### src/rtl/timestamp_uart_rx.sv
// 8N1 receiver for the build-timestamp link; parses "XXXXXXXX\r" hex lines into a 32-bit value.
// Pulses are registered one enabled cycle after the stop sample; no backpressure, CK_EE_i gates all state.
module timestamp_uart_rx #(
    parameter int C_FCK       = 48_000_000,
    parameter int C_BAUD_RATE = 19_200
) (
    input  logic        CK_i,
    input  logic        XARST_i,
    input  logic        CK_EE_i,
    input  logic        RXD_i,
    output logic [7:0]  RX_DATs_o,
    output logic        RX_STB_o,
    output logic [31:0] TIMESTAMPs_o,
    output logic        VALID_o,
    output logic        ERR_o
);
    localparam int C_DIV_LEN = C_FCK / C_BAUD_RATE;
    localparam int CW        = $clog2(C_DIV_LEN + 1);
    localparam logic [CW-1:0] HALF_M1 = CW'(C_DIV_LEN / 2 - 1);
    localparam logic [CW-1:0] FULL_M1 = CW'(C_DIV_LEN - 1);

    if (C_DIV_LEN < 4) begin : g_div_check
        $error("timestamp_uart_rx: C_FCK / C_BAUD_RATE must be at least 4");
    end

    typedef enum logic [2:0] {S_IDLE, S_START, S_DATA, S_STOP, S_BREAK} state_t;

    state_t         state_q, state_d;
    logic [1:0]     sync_q;
    logic [CW-1:0]  cnt_q, cnt_d;
    logic [2:0]     bit_q, bit_d;
    logic [7:0]     sh_q, sh_d;
    logic [7:0]     rx_dat_q, rx_dat_d;
    logic           rx_stb_q, rx_stb_d;
    logic [31:0]    ts_q, ts_d;
    logic           valid_q, valid_d;
    logic           err_q, err_d;
    logic [31:0]    acc_q, acc_d;
    logic [3:0]     dcnt_q, dcnt_d;
    logic           bad_q, bad_d;
    logic           srxd, good_byte, is_dig, is_alpha;
    logic [3:0]     nib;

    assign srxd     = sync_q[1];
    assign is_dig   = (sh_q >= 8'h30) && (sh_q <= 8'h39);
    assign is_alpha = ((sh_q >= 8'h41) && (sh_q <= 8'h46)) || ((sh_q >= 8'h61) && (sh_q <= 8'h66));
    // Letters A-F/a-f have low nibble 1..6, so adding 9 gives 10..15.
    assign nib      = is_dig ? sh_q[3:0] : sh_q[3:0] + 4'd9;

    always_comb begin
        state_d   = state_q;
        cnt_d     = cnt_q;
        bit_d     = bit_q;
        sh_d      = sh_q;
        rx_dat_d  = rx_dat_q;
        ts_d      = ts_q;
        acc_d     = acc_q;
        dcnt_d    = dcnt_q;
        bad_d     = bad_q;
        rx_stb_d  = 1'b0;
        valid_d   = 1'b0;
        err_d     = 1'b0;
        good_byte = 1'b0;
        case (state_q)
            S_IDLE: begin
                if (!srxd) begin
                    state_d = S_START;
                    cnt_d   = HALF_M1;
                end
            end
            S_START: begin
                if (cnt_q != '0) begin
                    cnt_d = cnt_q - CW'(1);
                end else if (srxd) begin
                    state_d = S_IDLE;
                end else begin
                    state_d = S_DATA;
                    cnt_d   = FULL_M1;
                    bit_d   = 3'd0;
                end
            end
            S_DATA: begin
                if (cnt_q != '0) begin
                    cnt_d = cnt_q - CW'(1);
                end else begin
                    sh_d  = {srxd, sh_q[7:1]};
                    cnt_d = FULL_M1;
                    if (bit_q == 3'd7) state_d = S_STOP;
                    else               bit_d   = bit_q + 3'd1;
                end
            end
            S_STOP: begin
                if (cnt_q != '0) begin
                    cnt_d = cnt_q - CW'(1);
                end else if (srxd) begin
                    good_byte = 1'b1;
                    state_d   = S_IDLE;
                end else begin
                    err_d   = 1'b1;
                    bad_d   = 1'b1;
                    state_d = S_BREAK;
                end
            end
            S_BREAK: begin
                if (srxd) state_d = S_IDLE;
            end
            default: state_d = S_IDLE;
        endcase

        if (good_byte) begin
            rx_dat_d = sh_q;
            rx_stb_d = 1'b1;
            if (is_dig || is_alpha) begin
                acc_d = {acc_q[27:0], nib};
                if (dcnt_q == 4'd8) bad_d  = 1'b1;
                else                dcnt_d = dcnt_q + 4'd1;
            end else if (sh_q == 8'h0D) begin
                if ((dcnt_q == 4'd8) && !bad_q) begin
                    ts_d    = acc_q;
                    valid_d = 1'b1;
                end else begin
                    err_d   = 1'b1;
                end
                acc_d  = '0;
                dcnt_d = '0;
                bad_d  = 1'b0;
            end else if (sh_q != 8'h0A) begin
                bad_d = 1'b1;
            end
        end
    end

    always_ff @(posedge CK_i or negedge XARST_i) begin
        if (!XARST_i) begin
            state_q  <= S_IDLE;
            sync_q   <= 2'b11;
            cnt_q    <= '0;
            bit_q    <= '0;
            sh_q     <= '0;
            rx_dat_q <= '0;
            rx_stb_q <= 1'b0;
            ts_q     <= '0;
            valid_q  <= 1'b0;
            err_q    <= 1'b0;
            acc_q    <= '0;
            dcnt_q   <= '0;
            bad_q    <= 1'b0;
        end else if (CK_EE_i) begin
            state_q  <= state_d;
            sync_q   <= {sync_q[0], RXD_i};
            cnt_q    <= cnt_d;
            bit_q    <= bit_d;
            sh_q     <= sh_d;
            rx_dat_q <= rx_dat_d;
            rx_stb_q <= rx_stb_d;
            ts_q     <= ts_d;
            valid_q  <= valid_d;
            err_q    <= err_d;
            acc_q    <= acc_d;
            dcnt_q   <= dcnt_d;
            bad_q    <= bad_d;
        end
    end

    assign RX_DATs_o    = rx_dat_q;
    assign RX_STB_o     = rx_stb_q;
    assign TIMESTAMPs_o = ts_q;
    assign VALID_o      = valid_q;
    assign ERR_o        = err_q;
endmodule

### config.mk
export PLATFORM = asap7
export DESIGN_NAME = timestamp_uart_rx
export DESIGN_NICKNAME = d
export VERILOG_FILES = /design/src/rtl/timestamp_uart_rx.sv
export SDC_FILE = /design/constraint.sdc
export NUM_CORES = 1
export LEC_CHECK = 0
export CORE_MARGIN = 2
export CORE_UTILIZATION = 59
export CORNER = WC
export CTS_BUF_LIST = BUFx4_ASAP7_75t_R
export CTS_CLUSTER_SIZE = 25
export DETAILED_ROUTE_END_ITERATION = 16
export DONT_BUFFER_PORTS = 1
export PLACE_DENSITY_LB_ADDON = 0.1
export SYNTH_ARGS = -nofsm -noshare
export SYNTH_HDL_FRONTEND = slang
export SYNTH_SLANG_ARGS = --single-unit
### constraint.sdc
# times in ps, capacitances in fF
create_clock -name CK_i -period 430 [get_ports CK_i]
set_input_delay 64.5 -clock CK_i [delete_from_list [all_inputs] [get_ports CK_i]]
set_output_delay 64.5 -clock CK_i [all_outputs]
set_load 2 [all_outputs]
### asap7_excerpts/config.mk
# Excerpt of asap7/config.mk
# The design's config.mk overrides what is set with ?=.
export DONT_USE_CELLS          = *x1p*_ASAP7* *xp*_ASAP7*
export DONT_USE_CELLS          += SDF* ICG*
export PLACE_DENSITY ?= 0.60
export MIN_ROUTING_LAYER       ?= M2
export MIN_CLK_ROUTING_LAYER   ?= M4
export MAX_ROUTING_LAYER       ?= M7
### asap7_excerpts/tech.lef
# Excerpt of asap7/lef/asap7_tech_1x_201209.lef
LAYER M2
  TYPE ROUTING ;
  DIRECTION HORIZONTAL ;
  WIDTH 0.018 ;
  PITCH 0.045 0.036 ;
END M2
LAYER M3
  TYPE ROUTING ;
  DIRECTION VERTICAL ;
  PITCH 0.036 ;
  WIDTH 0.018 ;
END M3
LAYER M4
  TYPE ROUTING ;
  DIRECTION HORIZONTAL ;
  PITCH 0.048 ;
  WIDTH 0.024 ;
END M4
LAYER M5
  TYPE ROUTING ;
  DIRECTION VERTICAL ;
  PITCH 0.048 ;
  WIDTH 0.024 ;
END M5
LAYER M6
  TYPE ROUTING ;
  DIRECTION HORIZONTAL ;
  PITCH 0.064 ;
  WIDTH 0.032 ;
END M6
LAYER M7
  TYPE ROUTING ;
  DIRECTION VERTICAL ;
  PITCH 0.064 ;
  WIDTH 0.032 ;
  TYPE ROUTING ;
  DIRECTION VERTICAL ;
END M7
# Excerpt of asap7/lef/asap7sc7p5t_28_R_1x_220121a.lef
SITE asap7sc7p5t
  CLASS CORE ;
  SIZE 0.054 BY 0.270 ;
END asap7sc7p5t
### asap7_excerpts/setRC.tcl
# Excerpt of asap7/setRC.tcl
# kohm/um and fF/um, for estimates until the routed wires are extracted.
set_layer_rc -layer M2 -resistance 4.62311E-02 -capacitance 1.84542E-01
set_layer_rc -layer M3 -resistance 3.63251E-02 -capacitance 1.53955E-01
set_layer_rc -layer M4 -resistance 2.03083E-02 -capacitance 1.89434E-01
set_layer_rc -layer M5 -resistance 1.93005E-02 -capacitance 1.71593E-01
set_layer_rc -layer M6 -resistance 1.18619E-02 -capacitance 1.76146E-01
set_layer_rc -layer M7 -resistance 1.25311E-02 -capacitance 1.47030E-01
set_wire_rc -signal -resistance 3.23151E-02 -capacitance 1.73323E-01
set_wire_rc -clock -resistance 5.13971E-02 -capacitance 1.44549E-01
### asap7_excerpts/cells.lib
/* Excerpt of the cell library that the flow read, with its values unchanged. It holds, for a
   selection of cell families, the type with the most total area after synthesis of run 1. It also
   covers part of the worst setup path after synthesis of run 1. Delay tables are given for some
   arcs of that path. Further tables are examples, with their first few index points only. All files
   have the units and conditions of the first. Everything else is left out. */
/* asap7/lib/NLDM/asap7sc7p5t_AO_RVT_SS_nldm_211120.lib.gz */
library (asap7sc7p5t_AO_RVT_SS_nldm_211120) {
  delay_model : table_lookup;
  capacitive_load_unit (1,ff);
  leakage_power_unit : "1pW";
  time_unit : "1ps";
  voltage_unit : "1V";
  input_threshold_pct_fall : 50;
  input_threshold_pct_rise : 50;
  nom_temperature : 100;
  nom_voltage : 0.63;
  output_threshold_pct_fall : 50;
  output_threshold_pct_rise : 50;
  slew_lower_threshold_pct_fall : 10;
  slew_lower_threshold_pct_rise : 10;
  slew_upper_threshold_pct_fall : 90;
  slew_upper_threshold_pct_rise : 90;
  operating_conditions (PVT_0P63V_100C) {
    process : 1;
    temperature : 100;
    voltage : 0.63;
  }
  cell (AOI21x1_ASAP7_75t_R) {
    area : 0.11664;
    leakage_power () {
      value : 1808.77;
    }
    pin (Y) {
      direction : output;
      function : "(!A1 * !B) + (!A2 * !B)";
      max_capacitance : 23.04;
    }
    pin (A1) {
      direction : input;
      capacitance : 1.02945;
      rise_capacitance : 1.02081;
      fall_capacitance : 1.02945;
    }
    pin (A2) {
      direction : input;
      capacitance : 0.885352;
      rise_capacitance : 0.885352;
      fall_capacitance : 0.883103;
    }
    pin (B) {
      direction : input;
      capacitance : 1.06635;
      rise_capacitance : 1.06635;
      fall_capacitance : 1.06424;
    }
  }
}
/* asap7/lib/NLDM/asap7sc7p5t_INVBUF_RVT_SS_nldm_220122.lib.gz */
library (asap7sc7p5t_INVBUF_RVT_SS_nldm_211120) {
  lu_table_template (delay_template_7x7_x1) {
    variable_1 : input_net_transition;
    variable_2 : total_output_net_capacitance;
  }
  cell (BUFx6f_ASAP7_75t_R) {
    area : 0.1458;
    pin (Y) {
      direction : output;
      function : "A";
      max_capacitance : 184.32;
      timing () {
        related_pin : "A";
        timing_sense : positive_unate;
        timing_type : combinational;
        cell_rise (delay_template_7x7_x1) {
          index_1 ("5, 10, 20, 40, 80, 160, 320");
          index_2 ("2.88, 5.76, 11.52, 23.04, 46.08, 92.16, 184.32");
          values ( \
            "20.5335, 24.3213, 31.0418, 43.7513, 68.6791, 118.332, 217.476", \
            "22.4354, 26.2877, 32.9521, 45.683, 70.6435, 120.283, 219.439", \
            "26.0903, 29.8465, 36.5101, 49.2132, 74.2049, 123.891, 223.056", \
            "32.6793, 36.4116, 43.1712, 55.8653, 80.8319, 130.511, 229.672", \
            "41.9632, 45.89, 52.7456, 65.4894, 90.5078, 140.126, 239.295", \
            "55.0518, 59.2984, 66.3618, 79.146, 104.113, 153.693, 252.871", \
            "72.2747, 77.3622, 84.9622, 97.9026, 122.668, 172.183, 271.924" \
          );
        }
      }
    }
    pin (A) {
      direction : input;
      capacitance : 1.11924;
      rise_capacitance : 1.11924;
      fall_capacitance : 1.11802;
    }
  }
  cell (INVx1_ASAP7_75t_R) {
    area : 0.04374;
    leakage_power () {
      value : 707.158;
    }
    pin (Y) {
      direction : output;
      function : "!A";
      max_capacitance : 46.08;
    }
    pin (A) {
      direction : input;
      capacitance : 0.578766;
      rise_capacitance : 0.578766;
      fall_capacitance : 0.578112;
    }
  }
}
/* asap7/lib/NLDM/asap7sc7p5t_OA_RVT_SS_nldm_211120.lib.gz */
library (asap7sc7p5t_OA_RVT_SS_nldm_211120) {
  power_lut_template (power_template_7x7_x1) {
    variable_1 : input_transition_time;
    variable_2 : total_output_net_capacitance;
  }
  cell (OAI22x1_ASAP7_75t_R) {
    area : 0.1458;
    leakage_power () {
      value : 2409.13;
    }
    pin (Y) {
      direction : output;
      function : "(!A1 * !A2) + (!B1 * !B2)";
      max_capacitance : 46.08;
      internal_power () {
        related_pin : "B2";
        when : "(!A1 * A2 * !B1)";
        rise_power (power_template_7x7_x1) {
          index_1 ("5, 10, 20");
          index_2 ("0.72, 1.44, 2.88");
          values ( \
            "0.296394, 0.297333, 0.29817", \
            "0.29278, 0.29326, 0.295297", \
            "0.289758, 0.288734, 0.292128" \
          );
        }
      }
    }
    pin (A1) {
      direction : input;
      capacitance : 0.986373;
      rise_capacitance : 0.978498;
      fall_capacitance : 0.986373;
    }
    pin (A2) {
      direction : input;
      capacitance : 1.12479;
      rise_capacitance : 1.12479;
      fall_capacitance : 1.12278;
    }
    pin (B1) {
      direction : input;
      capacitance : 0.900174;
      rise_capacitance : 0.900174;
      fall_capacitance : 0.897666;
    }
    pin (B2) {
      direction : input;
      capacitance : 1.03847;
      rise_capacitance : 1.03847;
      fall_capacitance : 1.02743;
    }
  }
}
/* asap7/lib/NLDM/asap7sc7p5t_SEQ_RVT_SS_nldm_220123.lib */
library (asap7sc7p5t_SEQ_RVT_SS_nldm_220123) {
  lu_table_template (delay_template_7x7) {
    variable_1 : input_net_transition;
    variable_2 : total_output_net_capacitance;
  }
  power_lut_template (passive_power_template_7x1) {
    variable_1 : input_transition_time;
  }
  cell (DFFASRHQNx1_ASAP7_75t_R) {
    area : 0.37908;
    leakage_power () {
      value : 4004.39;
    }
    pin (QN) {
      direction : output;
      function : "IQN";
      max_capacitance : 46.08;
      timing () {
        related_pin : "CLK";
        timing_sense : non_unate;
        timing_type : rising_edge;
        cell_rise (delay_template_7x7) {
          index_1 ("5, 10, 20, 40, 80, 160, 320");
          index_2 ("0.72, 1.44, 2.88, 5.76, 11.52, 23.04, 46.08");
          values ( \
            "75.4111, 83.5419, 97.0244, 119.339, 158.132, 232.379, 380.235", \
            "77.2531, 85.3986, 98.8772, 121.191, 159.987, 234.236, 382.081", \
            "80.9714, 89.1247, 102.605, 124.919, 163.711, 237.961, 385.814", \
            "87.9139, 96.0466, 109.524, 131.846, 170.7, 245.036, 392.446", \
            "98.813, 106.946, 120.426, 142.748, 181.592, 255.913, 403.476", \
            "114.235, 122.371, 135.837, 158.144, 196.988, 271.286, 418.959", \
            "135.732, 143.872, 157.338, 179.663, 218.5, 292.651, 440.443" \
          );
        }
      }
    }
    pin (CLK) {
      direction : input;
      capacitance : 0.433982;
      rise_capacitance : 0.433982;
      fall_capacitance : 0.433396;
      internal_power () {
        when : "(!D * !RESETN * !SETN * !QN)";
        rise_power (passive_power_template_7x1) {
          index_1 ("5, 10");
          values ( \
            "0.212268, 0.210696" \
          );
        }
      }
    }
    pin (D) {
      direction : input;
      capacitance : 0.527811;
      rise_capacitance : 0.527811;
      fall_capacitance : 0.521693;
    }
    pin (RESETN) {
      direction : input;
      capacitance : 0.704025;
      rise_capacitance : 0.704025;
      fall_capacitance : 0.701066;
    }
    pin (SETN) {
      direction : input;
      capacitance : 1.02641;
      rise_capacitance : 1.02641;
      fall_capacitance : 1.0259;
    }
    ff (IQN,IQNN) {
      clear : "!SETN";
      clocked_on : "CLK";
      next_state : "!D";
      preset : "!RESETN";
    }
  }
}
/* asap7/lib/NLDM/asap7sc7p5t_SIMPLE_RVT_SS_nldm_211120.lib.gz */
library (asap7sc7p5t_SIMPLE_RVT_SS_nldm_211120) {
  lu_table_template (delay_template_7x7_x1) {
    variable_1 : input_net_transition;
    variable_2 : total_output_net_capacitance;
  }
  cell (AND2x2_ASAP7_75t_R) {
    area : 0.08748;
    leakage_power () {
      value : 2258.46;
    }
    pin (Y) {
      direction : output;
      function : "(A * B)";
      max_capacitance : 92.16;
    }
    pin (A) {
      direction : input;
      capacitance : 0.447496;
      rise_capacitance : 0.447496;
      fall_capacitance : 0.437154;
    }
    pin (B) {
      direction : input;
      capacitance : 0.490388;
      rise_capacitance : 0.489888;
      fall_capacitance : 0.490388;
    }
  }
  cell (AND5x2_ASAP7_75t_R) {
    area : 0.2916;
    pin (Y) {
      direction : output;
      function : "(A * B * C * D * E)";
      max_capacitance : 368.64;
      timing () {
        related_pin : "A";
        timing_sense : positive_unate;
        timing_type : combinational;
        cell_rise (delay_template_7x7_x1) {
          index_1 ("5, 10, 20, 40, 80, 160, 320");
          index_2 ("5.76, 11.52, 23.04, 46.08, 92.16, 184.32, 368.64");
          values ( \
            "61.3198, 82.0046, 119.995, 194.096, 341.746, 636.742, 1226.69", \
            "62.3746, 83.0333, 121.045, 195.158, 342.803, 637.797, 1227.74", \
            "64.7392, 85.4099, 123.415, 197.526, 345.174, 640.26, 1230.11", \
            "70.2745, 90.9256, 129.013, 203.185, 350.82, 645.969, 1235.5", \
            "79.6771, 100.358, 138.425, 212.57, 360.215, 655.317, 1245.18", \
            "92.7146, 113.725, 152.485, 226.824, 374.502, 669.618, 1259.45", \
            "111.355, 132.352, 170.984, 246.092, 394.323, 689.381, 1279.24" \
          );
        }
      }
    }
    pin (A) {
      direction : input;
      capacitance : 0.930814;
      rise_capacitance : 0.92823;
      fall_capacitance : 0.930814;
    }
    pin (B) {
      direction : input;
      capacitance : 0.885103;
      rise_capacitance : 0.885103;
      fall_capacitance : 0.854227;
    }
    pin (C) {
      direction : input;
      capacitance : 0.912315;
      rise_capacitance : 0.912315;
      fall_capacitance : 0.880803;
    }
    pin (D) {
      direction : input;
      capacitance : 0.881985;
      rise_capacitance : 0.881985;
      fall_capacitance : 0.84316;
    }
    pin (E) {
      direction : input;
      capacitance : 0.86807;
      rise_capacitance : 0.86807;
      fall_capacitance : 0.830195;
    }
  }
}
After elaboration in Yosys (flattened, before gate mapping)
Index checks and enable logic that the tools add are counted.
{"block": "op_classes", "add_sub_neg": 4, "n_lt_le_gt_ge": 6, "n_eq_ne": 19, "mux": 49, "bitwise_logic": 2, "n_reduce_logical": 20}
{"op": "32-bit two-way mux", "count": 2}
{"op": "12-bit two-way mux", "count": 5}
{"op": "12-bit case mux with 4 select lines", "count": 1}
{"op": "3-bit two-way mux", "count": 11}
{"op": "1-bit two-way mux", "count": 23}
{"op": "2-bit != test (second input constant)", "count": 10}
{"op": "8-bit by 7-bit greater-or-equal comparator with 1-bit output (second input constant)", "count": 2}
{"op": "8-bit by 7-bit less-or-equal comparator with 1-bit output (second input constant)", "count": 2}
{"op": "4-bit two-way mux", "count": 4}
{"op": "3-bit case mux with 5 select lines", "count": 1}
{"op": "12-bit nonzero test", "count": 1}
{"op": "12-bit by 1-bit subtractor with 12-bit output (second input constant)", "count": 1}
{"op": "5-bit AND reduction", "count": 2}
{"op": "8-bit by 4-bit equality test with 1-bit output (second input constant)", "count": 1}
{"op": "8-bit by 6-bit greater-or-equal comparator with 1-bit output (second input constant)", "count": 1}
{"op": "8-bit by 6-bit less-or-equal comparator with 1-bit output (second input constant)", "count": 1}
{"op": "8-bit by 4-bit != test with 1-bit output (second input constant)", "count": 1}
{"op": "7-bit AND reduction", "count": 1}
{"op": "3-bit by 2-bit equality test with 1-bit output (second input constant)", "count": 2}
{"op": "3-bit equality test (second input constant)", "count": 2}
{"op": "3-bit case mux with 2 select lines", "count": 1}
{"op": "3-bit AND reduction", "count": 2}
{"op": "6-bit AND reduction", "count": 1}
{"op": "4-bit by 1-bit adder with 4-bit output (second input constant)", "count": 1}
{"op": "other kinds (15)", "count": 21}
{"block": "totals", "ff_bits": 108, "in_bits": 4, "word_cells": 113}

Logic depth before layout (Yosys ltp)
Gate-level depths: netlist of run 1.
{"block": "depth", "ltp_word": 7, "ltp_mapped": 9, "mapped_depth_nobuf": 5}

Worst setup path after synthesis of run 1
Ideal clock, no wire load.
{"block": "synth_timing", "path_kind": "reg2reg", "start": "register cnt_q[0]", "end": "register valid_q, in the netlist VALID_o", "arrival_time_ps": 439.0, "t_required_ps": 395.3, "path_slack_ps": -43.7, "stages_incl_launch_ff": 8, "cell_sequence": "DFFASRHQNx1 -> AND5x2 -> AND3x2 -> AND4x1 -> BUFx6f -> AND4x1 -> BUFx6f -> AO21x1"}
{"block": "synth_between", "elab_chain_cells": 4}
{"element": "from (decl)", "line_no": "30", "text": "logic [CW-1:0] cnt_q, cnt_d;"}
{"element": "from (signal assigned)", "line_no": "151", "text": "cnt_q <= cnt_d;"}
{"element": "12-bit nonzero test", "line_no": "93", "text": "if (cnt_q != '0) begin"}
{"element": "1-bit two-way mux", "line_no": "93"}
{"element": "1-bit two-way mux", "line_no": "64", "text": "case (state_q)"}
{"element": "1-bit two-way mux", "line_no": "110", "text": "if (good_byte) begin"}
{"element": "to (signal assigned)", "line_no": "157", "text": "valid_q <= valid_d;"}
{"element": "to (decl)", "line_no": "36", "text": "logic valid_q, valid_d;"}
Every way passes these cells.
A chain may end at the register's enable or synchronous reset.

Worst setup path in the final report of run 1
{"block": "layout_timing", "start": "register sh_q[0]", "end": "register acc_q[28]"}
{"block": "layout_between", "elab_chain_cells": 6, "word_cells_on_any_way": 15, "cone_classes": "order compare (6); eq/ne (1); mux (1); reduce/logical (7)"}
{"element": "from (decl)", "line_no": "32", "text": "logic [7:0] sh_q, sh_d;"}
{"element": "from (signal assigned)", "line_no": "139", "text": "sh_q <= '0;"}
{"element": "from (signal assigned)", "line_no": "153", "text": "sh_q <= sh_d;"}
{"element": "8-bit by 7-bit greater-or-equal comparator with 1-bit output / 8-bit by 7-bit less-or-equal comparator with 1-bit output (equally long branches)", "line_no": "46", "text": "assign is_alpha = ((sh_q >= 8'h41) && (sh_q <= 8'h46)) || ((sh_q >= 8'h61) && (sh_q <= 8'h66));"}
{"element": "1-bit logical AND", "line_no": "46"}
{"element": "1-bit logical OR", "line_no": "46"}
{"element": "1-bit logical OR", "line_no": "113", "text": "if (is_dig || is_alpha) begin"}
{"element": "2-bit nonzero test (no source line)"}
{"element": "3-bit AND reduction (no source line)"}
{"element": "to (signal assigned)", "line_no": "145", "text": "acc_q <= '0;"}
{"element": "to (signal assigned)", "line_no": "159", "text": "acc_q <= acc_d;"}
{"element": "to (decl)", "line_no": "38", "text": "logic [31:0] acc_q, acc_d;"}
Parallel ways exist; a longest one is shown, timed or not.

Cells and area after synthesis of run 1, for the excerpt's cell types
{"cell_type": "DFFASRHQNx1", "count": 108, "total_area_um2": 40.941}
{"cell_type": "OAI22x1", "count": 36, "total_area_um2": 5.249}
{"cell_type": "AOI21x1", "count": 44, "total_area_um2": 5.132}
{"cell_type": "AND2x2", "count": 41, "total_area_um2": 3.587}
{"cell_type": "INVx1", "count": 67, "total_area_um2": 2.931}
{"cell_type": "AND5x2", "count": 1, "total_area_um2": 0.292}
{"cell_type": "BUFx6f", "count": 2, "total_area_um2": 0.292}
{"cell_type": "types not in the excerpt (27)", "count": 190, "total_area_um2": 19.581}
{"cell_type": "total", "count": 489, "total_area_um2": 78.003}

Slew, load and delay along the worst setup path after synthesis of run 1
Ideal clock, no wire load.
{"block": "synth_path_start", "path_kind": "reg2reg", "launch_clk_at_ps": 0.0}
{"cell_type": "DFFASRHQNx1", "pins": "CLK->QN", "edges": "rise->rise", "input_transition_ps": 0.0, "load_fF": 4.34, "cell_delay_ps": 106.5}
{"cell_type": "AND5x2", "pins": "A->Y", "edges": "rise->rise", "input_transition_ps": 81.8, "load_fF": 6.78, "cell_delay_ps": 83.6}
{"cell_type": "AND3x2", "pins": "C->Y", "edges": "rise->rise", "input_transition_ps": 63.1, "load_fF": 2.13, "cell_delay_ps": 55.8}
{"cell_type": "AND4x1", "pins": "B->Y", "edges": "rise->rise", "input_transition_ps": 29.1, "load_fF": 1.12, "cell_delay_ps": 50.4}
{"cell_type": "BUFx6f", "pins": "A->Y", "edges": "rise->rise", "input_transition_ps": 29.2, "load_fF": 5.47, "cell_delay_ps": 32.5}
{"cell_type": "AND4x1", "pins": "B->Y", "edges": "rise->rise", "input_transition_ps": 19.6, "load_fF": 1.12, "cell_delay_ps": 48.1}
{"cell_type": "BUFx6f", "pins": "A->Y", "edges": "rise->rise", "input_transition_ps": 29.1, "load_fF": 8.82, "cell_delay_ps": 36.4}
{"cell_type": "AO21x1", "pins": "B->Y", "edges": "rise->rise", "input_transition_ps": 27.3, "load_fF": 0.53, "cell_delay_ps": 25.7}
{"block": "synth_path_end", "arrival_time_ps": 439.0, "t_required_ps": 395.3, "path_slack_ps": -43.7}

==> impl_summary.log, run 1 <==
INFO  metric outcome = finished, violations left
INFO  metric failing_checks = negative setup slack
INFO  metric yosysWarnings = 1
INFO  metric post_dp_cell_area = approximately 90 µm²
INFO  metric dp_hpwl = around 1000 µm
INFO  metric worst_pin_slew = 282.2 ps
INFO  metric grt_setup_unrepaired = yes
INFO  metric layout-area-overhead-vs-synth = 22.43%
INFO  metric cts_tree = built
INFO  metric cts_max_level = 3
INFO  metric pleak = around 1200 nW
INFO  metric post_synth_and_or_nand_nor_area_fraction = 0.1593
INFO  metric cts_root_buf = BUFx4_ASAP7_75t_R
INFO  metric p_int = roughly 260 µW
INFO  metric worst_hold_path_type = input port to asynchronous set/reset pin
INFO  metric critical_path.max_fanout = 8
INFO  metric worst_path_max_delay_cell = DFFASRHQNx1_ASAP7_75t_R
INFO  metric drt_pass1_iterations = 3
INFO  metric worst_setup_hold_path_clk_slew = roughly 46 ps
INFO  metric start_kind = flop
INFO  metric arithmetic_cell_share_of_the_synthesized_area_counting_full_adders_half_adders_and_majority_gates = 0
INFO  metric drt_iter0_drc = roughly 150
INFO  metric total_switching_power = approximately 110 µW
INFO  metric pin_count_of_the_biggest_net_entering_global_routing = 109
INFO  metric power_per_cell_area = 3897 mW/mm²
INFO  metric setup.worst_path.end_class = flop
INFO  metric timing.clock.skew = around 8.2 ps
INFO  metric final_min_period = between 400 and 500 ps
INFO  metric postLayoutCellArea = between 90 and 100 µm²
INFO  metric post_drt_wl_per_cell = about 1.9 µm
INFO  metric slew_violations = 0
INFO  metric synth_async_sr_flop_share = 1.000
INFO  metric postSynth.topFlopCell = DFFASRHQNx1_ASAP7_75t_R
INFO  metric numClockSinks = 108
INFO  metric grt_use_total = 0.07175
INFO  metric number_of_buffers_on_the_longest_clock_path = 2
INFO  metric diodes = 0
INFO  metric portBuffers = 0
INFO  metric chipHeight = about 15 µm
INFO  metric drive_above_1_share = 0.3020
INFO  metric synth-seq-area-share = 0.5249
INFO  metric maxClockFrequency = ~2200 MHz
INFO  metric seqPwrFrac = 0.547
INFO  metric combPwrFrac = 0.152
INFO  metric irDropWorstVdd = ~2.5 mV
INFO  metric setup_ws = -15.56 ps
INFO  metric share_of_power_burned_in_the_clock_network = 0.301
INFO  metric max-slew-margin-rel = 0.1180
INFO  metric number_of_global_route_vias_before_repair = 4767
INFO  metric slowest_delay = between 100 and 150 ps
INFO  metric setup_viol = 66
INFO  metric synthesis.area_per_instance = ~0.16 µm²
INFO  metric synth_compound_area_frac = 0.2282
INFO  metric gpl.final_weighted_congestion = roughly 0.54
INFO  metric data_required_time_at_the_worst_endpoint = 494 ps
INFO  metric route.vias.total = 5262
INFO  metric synth_cells = 489
INFO  metric swShare = 0.3036
INFO  metric layout.nets = roughly 700
INFO  metric synth.distinct_cells = 34
INFO  metric floorplan.io_pins = 47
INFO  metric drt.antenna.violating_nets = 0
INFO  metric grt_overflow = 0
INFO  metric floorplan.die_area = 240.2 µm²
INFO  metric synth-xor-area-share = 0.01028
INFO  metric post-route-period-util = 1.036
INFO  metric critical_path_arrival = between 500 and 600 ps
INFO  metric timing.final.hold_violations = 0
INFO  metric final_util = 0.7571
INFO  metric cp_common_cell = BUFx3_ASAP7_75t_R
INFO  metric drt_wl_total = between 1500 and 2000 µm
INFO  metric num_rows = 41
INFO  metric grt_first_pass_wirelength = between 2000 and 2500 µm
INFO  metric avgViaCountPerCell = between 6 and 7
INFO  metric cts_made_buffers = 9
INFO  metric max_cap_viol_count = 0
INFO  metric mappedNetlistArea = slightly below 80 µm²
INFO  metric drc = 0
INFO  metric ys_ff_latch = between 100 and 150
INFO  metric hold_slack = 5.762 ps
INFO  metric worst_skew_pair.late_latency = ~99 ps
INFO  metric core_area = 126.1 µm²
INFO  metric start_util = 0.6184
INFO  metric cp_cell_sequence = BUFx3 -> BUFx3 -> NAND3x1 -> AND5x2 -> BUFx3 -> OAI21x1 -> BUFx10 -> OAI22x1
INFO  metric largest_family_of_logic_cells_by_synthesized_area = compound AO/OA/AOI/OAI gates
INFO  metric criticalPathCategory = flop to flop
INFO  metric die_w = 15.50 µm
INFO  metric fillerInstances = approximately 570
-- metrics by stage --
stage / instances / setup slack [ps] / power [mW] / setup TNS [ps]
5_1_grt: 774 / -26.31 / 0.3839 / -1268
6_report: 774 / -15.56 / 0.3722 / -574.7
3_3_place_gp: 723 / -7.183 / 0.2492 / -195.6
3_5_place_dp: 723 / -13.39 / 0.2501 / -612.8
4_1_cts: 755 / -16.87 / 0.3687 / -453.4
2_1_floorplan: 596 / -38.23 / 0.2386 / -1442
-- synthesized netlist by cell type, types with 5 or more instances --
master,n,area share
AND2x2_ASAP7_75t_R,41,0.046
AND3x1_ASAP7_75t_R,17,0.019
AND4x1_ASAP7_75t_R,13,0.017
AO21x1_ASAP7_75t_R,22,0.025
AOI21x1_ASAP7_75t_R,44,0.066
BUFx2_ASAP7_75t_R,14,0.013
BUFx3_ASAP7_75t_R,7,0.0079
DFFASRHQNx1_ASAP7_75t_R,108,0.52
INVx1_ASAP7_75t_R,67,0.038
NAND2x1_ASAP7_75t_R,25,0.028
NOR2x1_ASAP7_75t_R,8,0.0090
OA21x2_ASAP7_75t_R,21,0.027
OAI21x1_ASAP7_75t_R,10,0.015
OAI22x1_ASAP7_75t_R,36,0.067
OR3x1_ASAP7_75t_R,9,0.010
XNOR2x2_ASAP7_75t_R,5,0.010
-- cell type report --
cell class / instances / area [µm²] / area share
sequential: 108 / 40.94 / 0.4287
clock buffer: 9 / 0.9185 / 0.009618
timing repair buffer: 109 / 10.56 / 0.1105
tie: 108 / 4.724 / 0.04947
inverter: 67 / 2.931 / 0.03069
multi-input combinational: 285 / 32.32 / 0.3385
tap: 82 / 2.391 / 0.02504
clock inverter: 6 / 0.7144 / 0.007481
-- timing repair --
action | in CTS | in global routing
setup buffers | 9 | 12
endpoints found under the hold margin | 110 | 0
hold buffers | 7 | 0
cloned | 1 | 7
pin swaps | 1 | 9
setup endpoints to repair | 71 | 73
-- state kept, by name (all words and copies together), names as in the netlist --
register and count:
bad_q 1, RX_STB_o 1, state_q 3, VALID_o 1
TIMESTAMPs_o 32, dcnt_q 4, bit_q 3, sync_q 2
ERR_o 1, cnt_q 12, sh_q 8, RX_DATs_o 8
acc_q 32
-- critical path: cells and delay by family, from the launching register on --
| kind | cells | cell delay (ps) |
|---|---|---|
| buffers and inverters | 4 | 155 |
| DFF | 1 | 106 |
| AOI/OAI and AO/OA | 2 | 58 |
| and+or+nand+nor | 2 | 92 |
-- placed cells by master (no fill, tap or decap), types with 9 or more instances in the layout --
master / count
DFFASRHQNx1_ASAP7_75t_R: 108
TIEHIx1_ASAP7_75t_R: 108
BUFx2_ASAP7_75t_R: 70
INVx1_ASAP7_75t_R: 67
AOI21x1_ASAP7_75t_R: 44
OAI22x1_ASAP7_75t_R: 36
AND2x2_ASAP7_75t_R: 31
NAND2x1_ASAP7_75t_R: 24
OA21x2_ASAP7_75t_R: 21
AO21x1_ASAP7_75t_R: 21
AND3x1_ASAP7_75t_R: 16
BUFx3_ASAP7_75t_R: 15
BUFx6f_ASAP7_75t_R: 13
AND4x1_ASAP7_75t_R: 11
OAI21x1_ASAP7_75t_R: 10
OR3x1_ASAP7_75t_R: 9
AND2x4_ASAP7_75t_R: 9
BUFx4_ASAP7_75t_R: 9
-- kinds of logic (layout without fill, tap and decap cells) --
group / Yosys count / in the layout
other: 1 / 108
AOI/OAI and AO/OA: 147 / 147
DFF: 108 / 108
and+or+nand+nor: 132 / 133
buffers and inverters: 96 / 191
xor gates and xnor gates: 5 / 5
-- worst paths after layout --
kind	from	to	slack [ps]	cells past startpoint
max reg2reg	sh_q[0]$_DFFE_PN0P_	acc_q[28]$_DFFE_PN0P_	-16	8
min	XARST_i	RX_STB_o$_DFFE_PN0P_	6	2
max	sh_q[0]$_DFFE_PN0P_	acc_q[28]$_DFFE_PN0P_	-16	8
min reg2reg	acc_q[31]$_DFFE_PN0P_	TIMESTAMPs_o[31]$_DFFE_PN0P_	86	1
min in group CK_i	CK_EE_i	state_q[1]$_DFFE_PN0P_	7	3
max in group asynchronous	XARST_i	sh_q[3]$_DFFE_PN0P_	319	2
-- layer usage --
metal / global-route usage / vias up / wire length (µm)
M2: 0.1623 / 2920 / 510
M4: 0.01295 / 44 / 143
M7: 0 / - / 0
M1: - / 1949 / -
M5: 0.01989 / 0 / 36
M6: 0 / 0 / 0
M3: 0.1533 / 349 / 813
-- power by group through the flow --
stage          Clock (mW)  Sequential [mW]  Combinational [mW]
2_1_floorplan           0            0.213              0.0258
3_3_place_gp            0            0.209              0.0399
3_5_place_dp            0            0.209              0.0408
4_1_cts             0.114            0.204              0.0514
5_1_grt             0.121            0.204              0.0594
6_report            0.112            0.204              0.0565
Power figures use the tool's default switching activity.
==> run 2, diff against run 1 <==
--- a/config.mk
+++ b/config.mk
@@ -6,7 +6,7 @@
 export NUM_CORES = 1
 export LEC_CHECK = 0
 export CORE_MARGIN = 2
-export CORE_UTILIZATION = 59
+export CORE_UTILIZATION = 70
 export CORNER = WC
 export CTS_BUF_LIST = BUFx4_ASAP7_75t_R
 export CTS_CLUSTER_SIZE = 25
==> constraint.sdc (replaced) <==
# times in ps, capacitances in fF
create_clock -name CK_i -period 570 [get_ports CK_i]
set_input_delay 85.5 -clock CK_i [delete_from_list [all_inputs] [get_ports CK_i]]
set_output_delay 85.5 -clock CK_i [all_outputs]
set_load 2 [all_outputs]
==> run 2 against run 1 <==
The flow finishes with violations (negative hold slack). Sequential share of layout area is 5.0 points higher. Power is 28% lower. First-iteration DRC count increased by 47%. Wire length down 14%. Setup slack better by 65 ps. Register-to-register slack gained 65 ps. Largest power group unchanged. Highest routed layer unchanged. Hold slack worse by 7.6 ps. Die area is 12% lower.
==> impl_summary.log, run 2 (synthesis gave the netlist of run 1 again) <==
INFO  metric cts_made_buffers = 9
INFO  metric setup.worst_path.end_class = flop
INFO  metric power_per_cell_area = 3149 mW/mm²
INFO  metric data_required_time_at_the_worst_endpoint = ~630 ps
INFO  metric post_drt_wl_per_cell = about 1.9 µm
INFO  metric gpl.final_weighted_congestion = 0.5636
INFO  metric chipHeight = roughly 15 µm
INFO  metric route.vias.total = slightly below 5000
INFO  metric fin_setup_tns = 0 ps
INFO  metric layout-area-overhead-vs-synth = 9.570%
INFO  metric worstRegToRegCells = 6
INFO  metric timing.rr.start = state_q[0]$_DFFE_PN0P_
INFO  metric timing.clock.skew = between 7 and 8 ps
INFO  metric floorplan.io_pins = 47
INFO  metric worst_pin_slew = approximately 260 ps
INFO  metric final_util = 0.7952
INFO  metric irDropWorstVdd = 2.524 mV
INFO  metric numClockSinks = about 110
INFO  metric setup_viol = 0
INFO  metric r2r_setup_slack = between 40 and 50 ps
INFO  metric final_min_period = between 500 and 600 ps
INFO  metric cts_root_buf = BUFx4_ASAP7_75t_R
INFO  metric number_of_global_route_vias_before_repair = 4485
INFO  metric timing.critical_path.from = state_q[0]$_DFFE_PN0P_
INFO  metric crit_end = acc_q[31]$_DFFE_PN0P_
INFO  metric hold_slack = -1.873 ps
INFO  metric pin_count_of_the_biggest_net_entering_global_routing = ~110
INFO  metric floorplan.die_area = ~210 µm²
INFO  metric max_cap_viol_count = 0
INFO  metric layout.nets = about 600
INFO  metric holdBufCountCts = 4
INFO  metric worst_setup_hold_path_clk_slew = about 47 ps
INFO  metric core_area = between 100 and 150 µm²
INFO  metric drt_iter0_drc = roughly 230
INFO  metric start_kind = flop
INFO  metric criticalPathCategory = flop to flop
INFO  metric failing_checks = negative hold slack
INFO  metric start_util = 0.7257
INFO  metric total_switching_power = between 80 and 90 µW
INFO  metric max-slew-margin-rel = 0.1951
INFO  metric worst_skew_pair.late_latency = 98 ps
INFO  metric timing.final.hold_violations = 3
INFO  metric swShare = 0.3044
INFO  metric cts_max_level = 3
INFO  metric pleak = roughly 850 nW
INFO  metric drt.antenna.violating_nets = 0
INFO  metric drive_above_1_share = 0.1891
INFO  metric avgViaCountPerCell = 7.165
INFO  metric number_of_buffers_on_the_longest_clock_path = 2
INFO  metric grt_overflow = 0
INFO  metric cts_tree = built
INFO  metric drt_pass1_iterations = 4
INFO  metric postLayoutCellArea = about 85 µm²
INFO  metric drc = 0
INFO  metric worst_hold_path_type = input port to asynchronous set/reset pin
INFO  metric dp_hpwl = between 900 and 1000 µm
INFO  metric grt_use_total = 0.07581
INFO  metric regToRegEndpoint = acc_q[31]$_DFFE_PN0P_
INFO  metric outcome = finished, violations left
INFO  metric portBuffers = 0
INFO  metric pre_cts_setup_slack = between 60 and 70 ps
INFO  metric post-route-period-util = 0.9137
INFO  metric combPwrFrac = 0.097
INFO  metric grt_first_pass_wirelength = 2176 µm
INFO  metric slew_violations = 0
INFO  metric die_w = 14.56 µm
INFO  metric seqPwrFrac = 0.579
INFO  metric most-common-layout-cells = DFFASRHQNx1_ASAP7_75t_R, TIEHIx1_ASAP7_75t_R, INVx1_ASAP7_75t_R, AOI21x1_ASAP7_75t_R, AND2x2_ASAP7_75t_R
INFO  metric critical_path.max_fanout = 31
INFO  metric p_int = roughly 190 µW
INFO  metric drt_wl_total = ~1300 µm
INFO  metric num_rows = 38
INFO  metric maxClockFrequency = 1920 MHz
INFO  metric share_of_power_burned_in_the_clock_network = 0.324
INFO  metric setup_ws = ~50 ps
INFO  metric grt_setup_unrepaired = no
INFO  metric post_dp_cell_area = slightly above 80 µm²
INFO  metric post-cts-setup-buffer-count = 0
INFO  metric critical_path_arrival = roughly 600 ps
INFO  metric diodes = 0
run 2: how the worst min path moves through the flow:
stage,from,end,slack [ps],depth (start not counted)
after floorplan,XARST_i,sync_q[0]$_DFFE_PN1P_,43,0
after global placement,XARST_i,TIMESTAMPs_o[29]$_DFFE_PN0P_,61,0
after detailed placement,XARST_i,TIMESTAMPs_o[29]$_DFFE_PN0P_,61,0
after CTS,CK_EE_i,sync_q[0]$_DFFE_PN1P_,10,2
after global routing,XARST_i,acc_q[25]$_DFFE_PN0P_,1,1
final,XARST_i,TIMESTAMPs_o[25]$_DFFE_PN0P_,-2,1
run 2: metal layers:
| layer | global-route usage | share of wire | wire length (µm) |
|---|---|---|---|
| M5 | 0.01427 | 0.018 | 23 |
| M3 | 0.1618 | 0.55 | 709 |
| M2 | 0.1720 | 0.34 | 448 |
| M4 | 0.01934 | 0.090 | 117 |
| M6 | 0 | 0 | 0 |
| M7 | 0 | 0 | 0 |
run 2: worst max-delay path, cell delays in order, from the launching register on:
cell                     delay [ps]
DFFASRHQNx1_ASAP7_75t_R         134
INVx1_ASAP7_75t_R                54
AND4x1_ASAP7_75t_R               62
AND5x1_ASAP7_75t_R               81
OAI21x1_ASAP7_75t_R              25
BUFx3_ASAP7_75t_R                78
OAI22x1_ASAP7_75t_R              39
run 2: final cells by class:
cell class	count	area (µm²)
clock inverters	7	1.035
fillers	487	22.02
inverters	67	2.931
flip-flops and latches	108	40.94
clock buffers	9	0.9185
well taps	76	2.216
multi-input cells	284	31.03
tie cells	108	4.724
repair buffers	20	1.677
run 2: through the flow:
| stage | std cells | power, mW | hold WS (ps) |
|---|---|---|---|
| 2_1_floorplan | 596 | 0.1799 | 42.66 |
| 3_3_place_gp | 659 | 0.1817 | 61.31 |
| 3_5_place_dp | 659 | 0.1823 | 60.92 |
| 4_1_cts | 679 | 0.2692 | 10.36 |
| 5_1_grt | 679 | 0.2774 | 1.022 |
| 6_report | 679 | 0.2692 | -1.873 |
run 2: power by group through the flow:
stage	Combinational (mW)	Sequential, mW	Clock [mW]
after floorplan	0.0195	0.160	0
after global placement	0.0213	0.160	0
after detailed placement	0.0217	0.161	0
after CTS	0.0257	0.156	0.0877
after global routing	0.0279	0.156	0.0931
final	0.0260	0.156	0.0872
==> run 3, diff against run 2 <==
--- a/config.mk
+++ b/config.mk
@@ -5,13 +5,15 @@
 export SDC_FILE = /design/constraint.sdc
 export NUM_CORES = 1
 export LEC_CHECK = 0
+export ABC_CLOCK_PERIOD_IN_PS = 570
 export CORE_MARGIN = 2
-export CORE_UTILIZATION = 70
+export CORE_UTILIZATION = 68
 export CORNER = WC
-export CTS_BUF_LIST = BUFx4_ASAP7_75t_R
+export CTS_BUF_LIST = BUFx16f_ASAP7_75t_R
 export CTS_CLUSTER_SIZE = 25
 export DETAILED_ROUTE_END_ITERATION = 16
 export DONT_BUFFER_PORTS = 1
+export HOLD_SLACK_MARGIN = 12.0
 export PLACE_DENSITY_LB_ADDON = 0.1
 export SYNTH_ARGS = -nofsm -noshare
 export SYNTH_HDL_FRONTEND = slang
==> run 3 against run 2 <==
Non-clock buffer count is 5 lower. The flow now finishes without violations. Clock skew fell by 2.1 ps. Highest routed layer unchanged. Clock power rose by 83%. Sequential power about the same. Critical path depth is the same. Critical endpoint is now TIMESTAMPs_o[28]$_DFFE_PN0P_.
==> impl_summary.log, run 3 (synthesis gave the netlist of run 1 again) <==
INFO  metric worst_pin_slew = between 200 and 300 ps
INFO  metric grt_first_pass_wirelength = approximately 2100 µm
INFO  metric data_required_time_at_the_worst_endpoint = between 600 and 700 ps
INFO  metric die_w = ~15 µm
INFO  metric number_of_cells_in_the_design_after_placement = 659
INFO  metric grt_use_total = 0.07286
INFO  metric drt_pass1_iterations = 2
INFO  metric layout-area-overhead-vs-synth = 11.81%
INFO  metric pleak = ~900 nW
INFO  metric power_per_cell_area = 3933 mW/mm²
INFO  metric floorplan.die_area = ~220 µm²
INFO  metric slew_violations = 0
INFO  metric final_min_period = a little over 500 ps
INFO  metric number_of_buffers_on_the_longest_clock_path = 2
INFO  metric maxClockFrequency = around 2000 MHz
INFO  metric routedLengthm2 = 445 µm
INFO  metric total_switching_power = 91.74 µW
INFO  metric share_of_power_burned_in_the_clock_network = 0.465
INFO  metric combPwrFrac = 0.072
INFO  metric irDropWorstVdd = ~3.3 mV
INFO  metric core_area = about 110 µm²
INFO  metric cts_max_level = 3
INFO  metric worst_skew_pair.late_latency = about 67 ps
INFO  metric drive_above_1_share = 0.1823
INFO  metric outcome = complete, no violations
INFO  metric worst_hold_path_type = input port to flop
INFO  metric seqPwrFrac = 0.463
INFO  metric holdBufCountCts = 1
INFO  metric floorplan.io_pins = between 40 and 50
INFO  metric setup.worst_path.end_class = flop
INFO  metric fin_setup_tns = 0 ps
INFO  metric number_of_global_route_vias_before_repair = ~4300
INFO  metric timing.final.hold_violations = 0
INFO  metric max_cap_viol_count = 0
INFO  metric start_util = 0.6963
INFO  metric post-route-period-util = 0.8888
INFO  metric drt_wl_total = ~1300 µm
INFO  metric critical_path.max_fanout = 32
INFO  metric drt_iter0_drc = 140
INFO  metric m3_wirelength = 689 µm
INFO  metric drt.antenna.violating_nets = 0
INFO  metric chipHeight = 14.71 µm
INFO  metric post_layout_nonfiller_instances = slightly below 700
INFO  metric max-slew-margin-rel = 0.1814
INFO  metric post-cts-setup-buffer-count = 0
INFO  metric cts_tree = built
INFO  metric numClockSinks = approximately 110
INFO  metric cts_root_buf = BUFx16f_ASAP7_75t_R
INFO  metric m4_length = around 120 µm
INFO  metric num_rows = 39
INFO  metric post_drt_wl_per_cell = around 1.9 µm
INFO  metric gpl.final_weighted_congestion = about 0.56
INFO  metric portBuffers = 0
INFO  metric layout.nets = 597
INFO  metric p_int = around 250 µW
INFO  metric timing.clock.skew = between 5 and 6 ps
INFO  metric setup_viol = 0
INFO  metric diodes = 0
INFO  metric most-common-layout-cells = DFFASRHQNx1_ASAP7_75t_R, TIEHIx1_ASAP7_75t_R, INVx1_ASAP7_75t_R, AOI21x1_ASAP7_75t_R, AND2x2_ASAP7_75t_R
INFO  metric start_kind = flop
INFO  metric criticalPathCategory = flop to flop
INFO  metric pin_count_of_the_biggest_net_entering_global_routing = around 110
INFO  metric route.vias.total = approximately 4800
INFO  metric worst_setup_hold_path_clk_slew = 18 ps
INFO  metric critical_path_arrival = around 540 ps
INFO  metric grt_overflow = 0
INFO  metric swShare = 0.2674
INFO  metric grt_setup_unrepaired = no
INFO  metric cts_made_buffers = 9
INFO  metric hold_slack = between 20 and 25 ps
INFO  metric drc = 0
INFO  metric avgViaCountPerCell = slightly above 7
INFO  metric dp_hpwl = 910.8 µm
-- run 3: changes by cell type in the layout (fill, tap and decap cells not counted), sizes merged --
cell  delta
BUF      -5
-- run 3: final cells by class --
type | count | area, µm²
repair buffers | 15 | 1.371
clock buffers | 9 | 2.887
clock inverters | 7 | 1.064
fillers | 530 | 24.80
flip-flops and latches | 108 | 40.94
well taps | 78 | 2.274
inverters | 67 | 2.931
multi-input cells | 284 | 31.03
tie cells | 108 | 4.724
-- run 3: power by group through the flow --
stage	clock network (mW)	logic [mW]	registers (mW)
after floorplan	0	0.0195	0.160
after global placement	0	0.0203	0.161
after detailed placement	0	0.0208	0.162
after CTS	0.161	0.0243	0.159
after global routing	0.166	0.0261	0.159
final	0.160	0.0245	0.159
-- run 3: layer usage --
layer	vias up	part of all wire	global-route usage
M1	1756	-	-
M4	36	0.096	0.01641
M2	2735	0.34	0.1641
M7	-	0	0
M3	316	0.53	0.1539
M6	0	0	0
M5	0	0.026	0.02057
-- run 3: critical path: stages, from the launching register on --
cell and delay [ps]:
DFFASRHQNx1_ASAP7_75t_R 103, BUFx2_ASAP7_75t_R 55, OR5x1_ASAP7_75t_R 94, OR5x1_ASAP7_75t_R 76
BUFx3_ASAP7_75t_R 63, AND2x2_ASAP7_75t_R 52, AOI21x1_ASAP7_75t_R 19
-- run 3: path summary, 6_finish.rpt --
check                           slack [ps]              startpoint  cells after the start                            to
worst max-delay path                    63  state_q[0]$_DFFE_PN0P_                      6  TIMESTAMPs_o[28]$_DFFE_PN0P_
worst min-delay path                    24                   RXD_i                      1         sync_q[0]$_DFFE_PN1P_
worst max register to register          63  state_q[0]$_DFFE_PN0P_                      6  TIMESTAMPs_o[28]$_DFFE_PN0P_
worst min register to register          87    cnt_q[4]$_DFFE_PN0P_                      1          cnt_q[4]$_DFFE_PN0P_
max in group asynchronous              374                 XARST_i                      1         sync_q[0]$_DFFE_PN1P_
min in group asynchronous               48                 XARST_i                      1  TIMESTAMPs_o[18]$_DFFE_PN0P_
-- run 3: per-stage QoR --
step                area (µm²)    util  power (mW)  setup slack [ps]
finish                   87.22  0.7786      0.3430             63.41
global route             87.22  0.7786      0.3512             49.33
global placement         83.09  0.7418      0.1814             75.84
detailed placement       83.09  0.7418      0.1824             67.52
CTS                      87.22  0.7786      0.3439             63.41
floorplan                82.68       -      0.1799             96.28
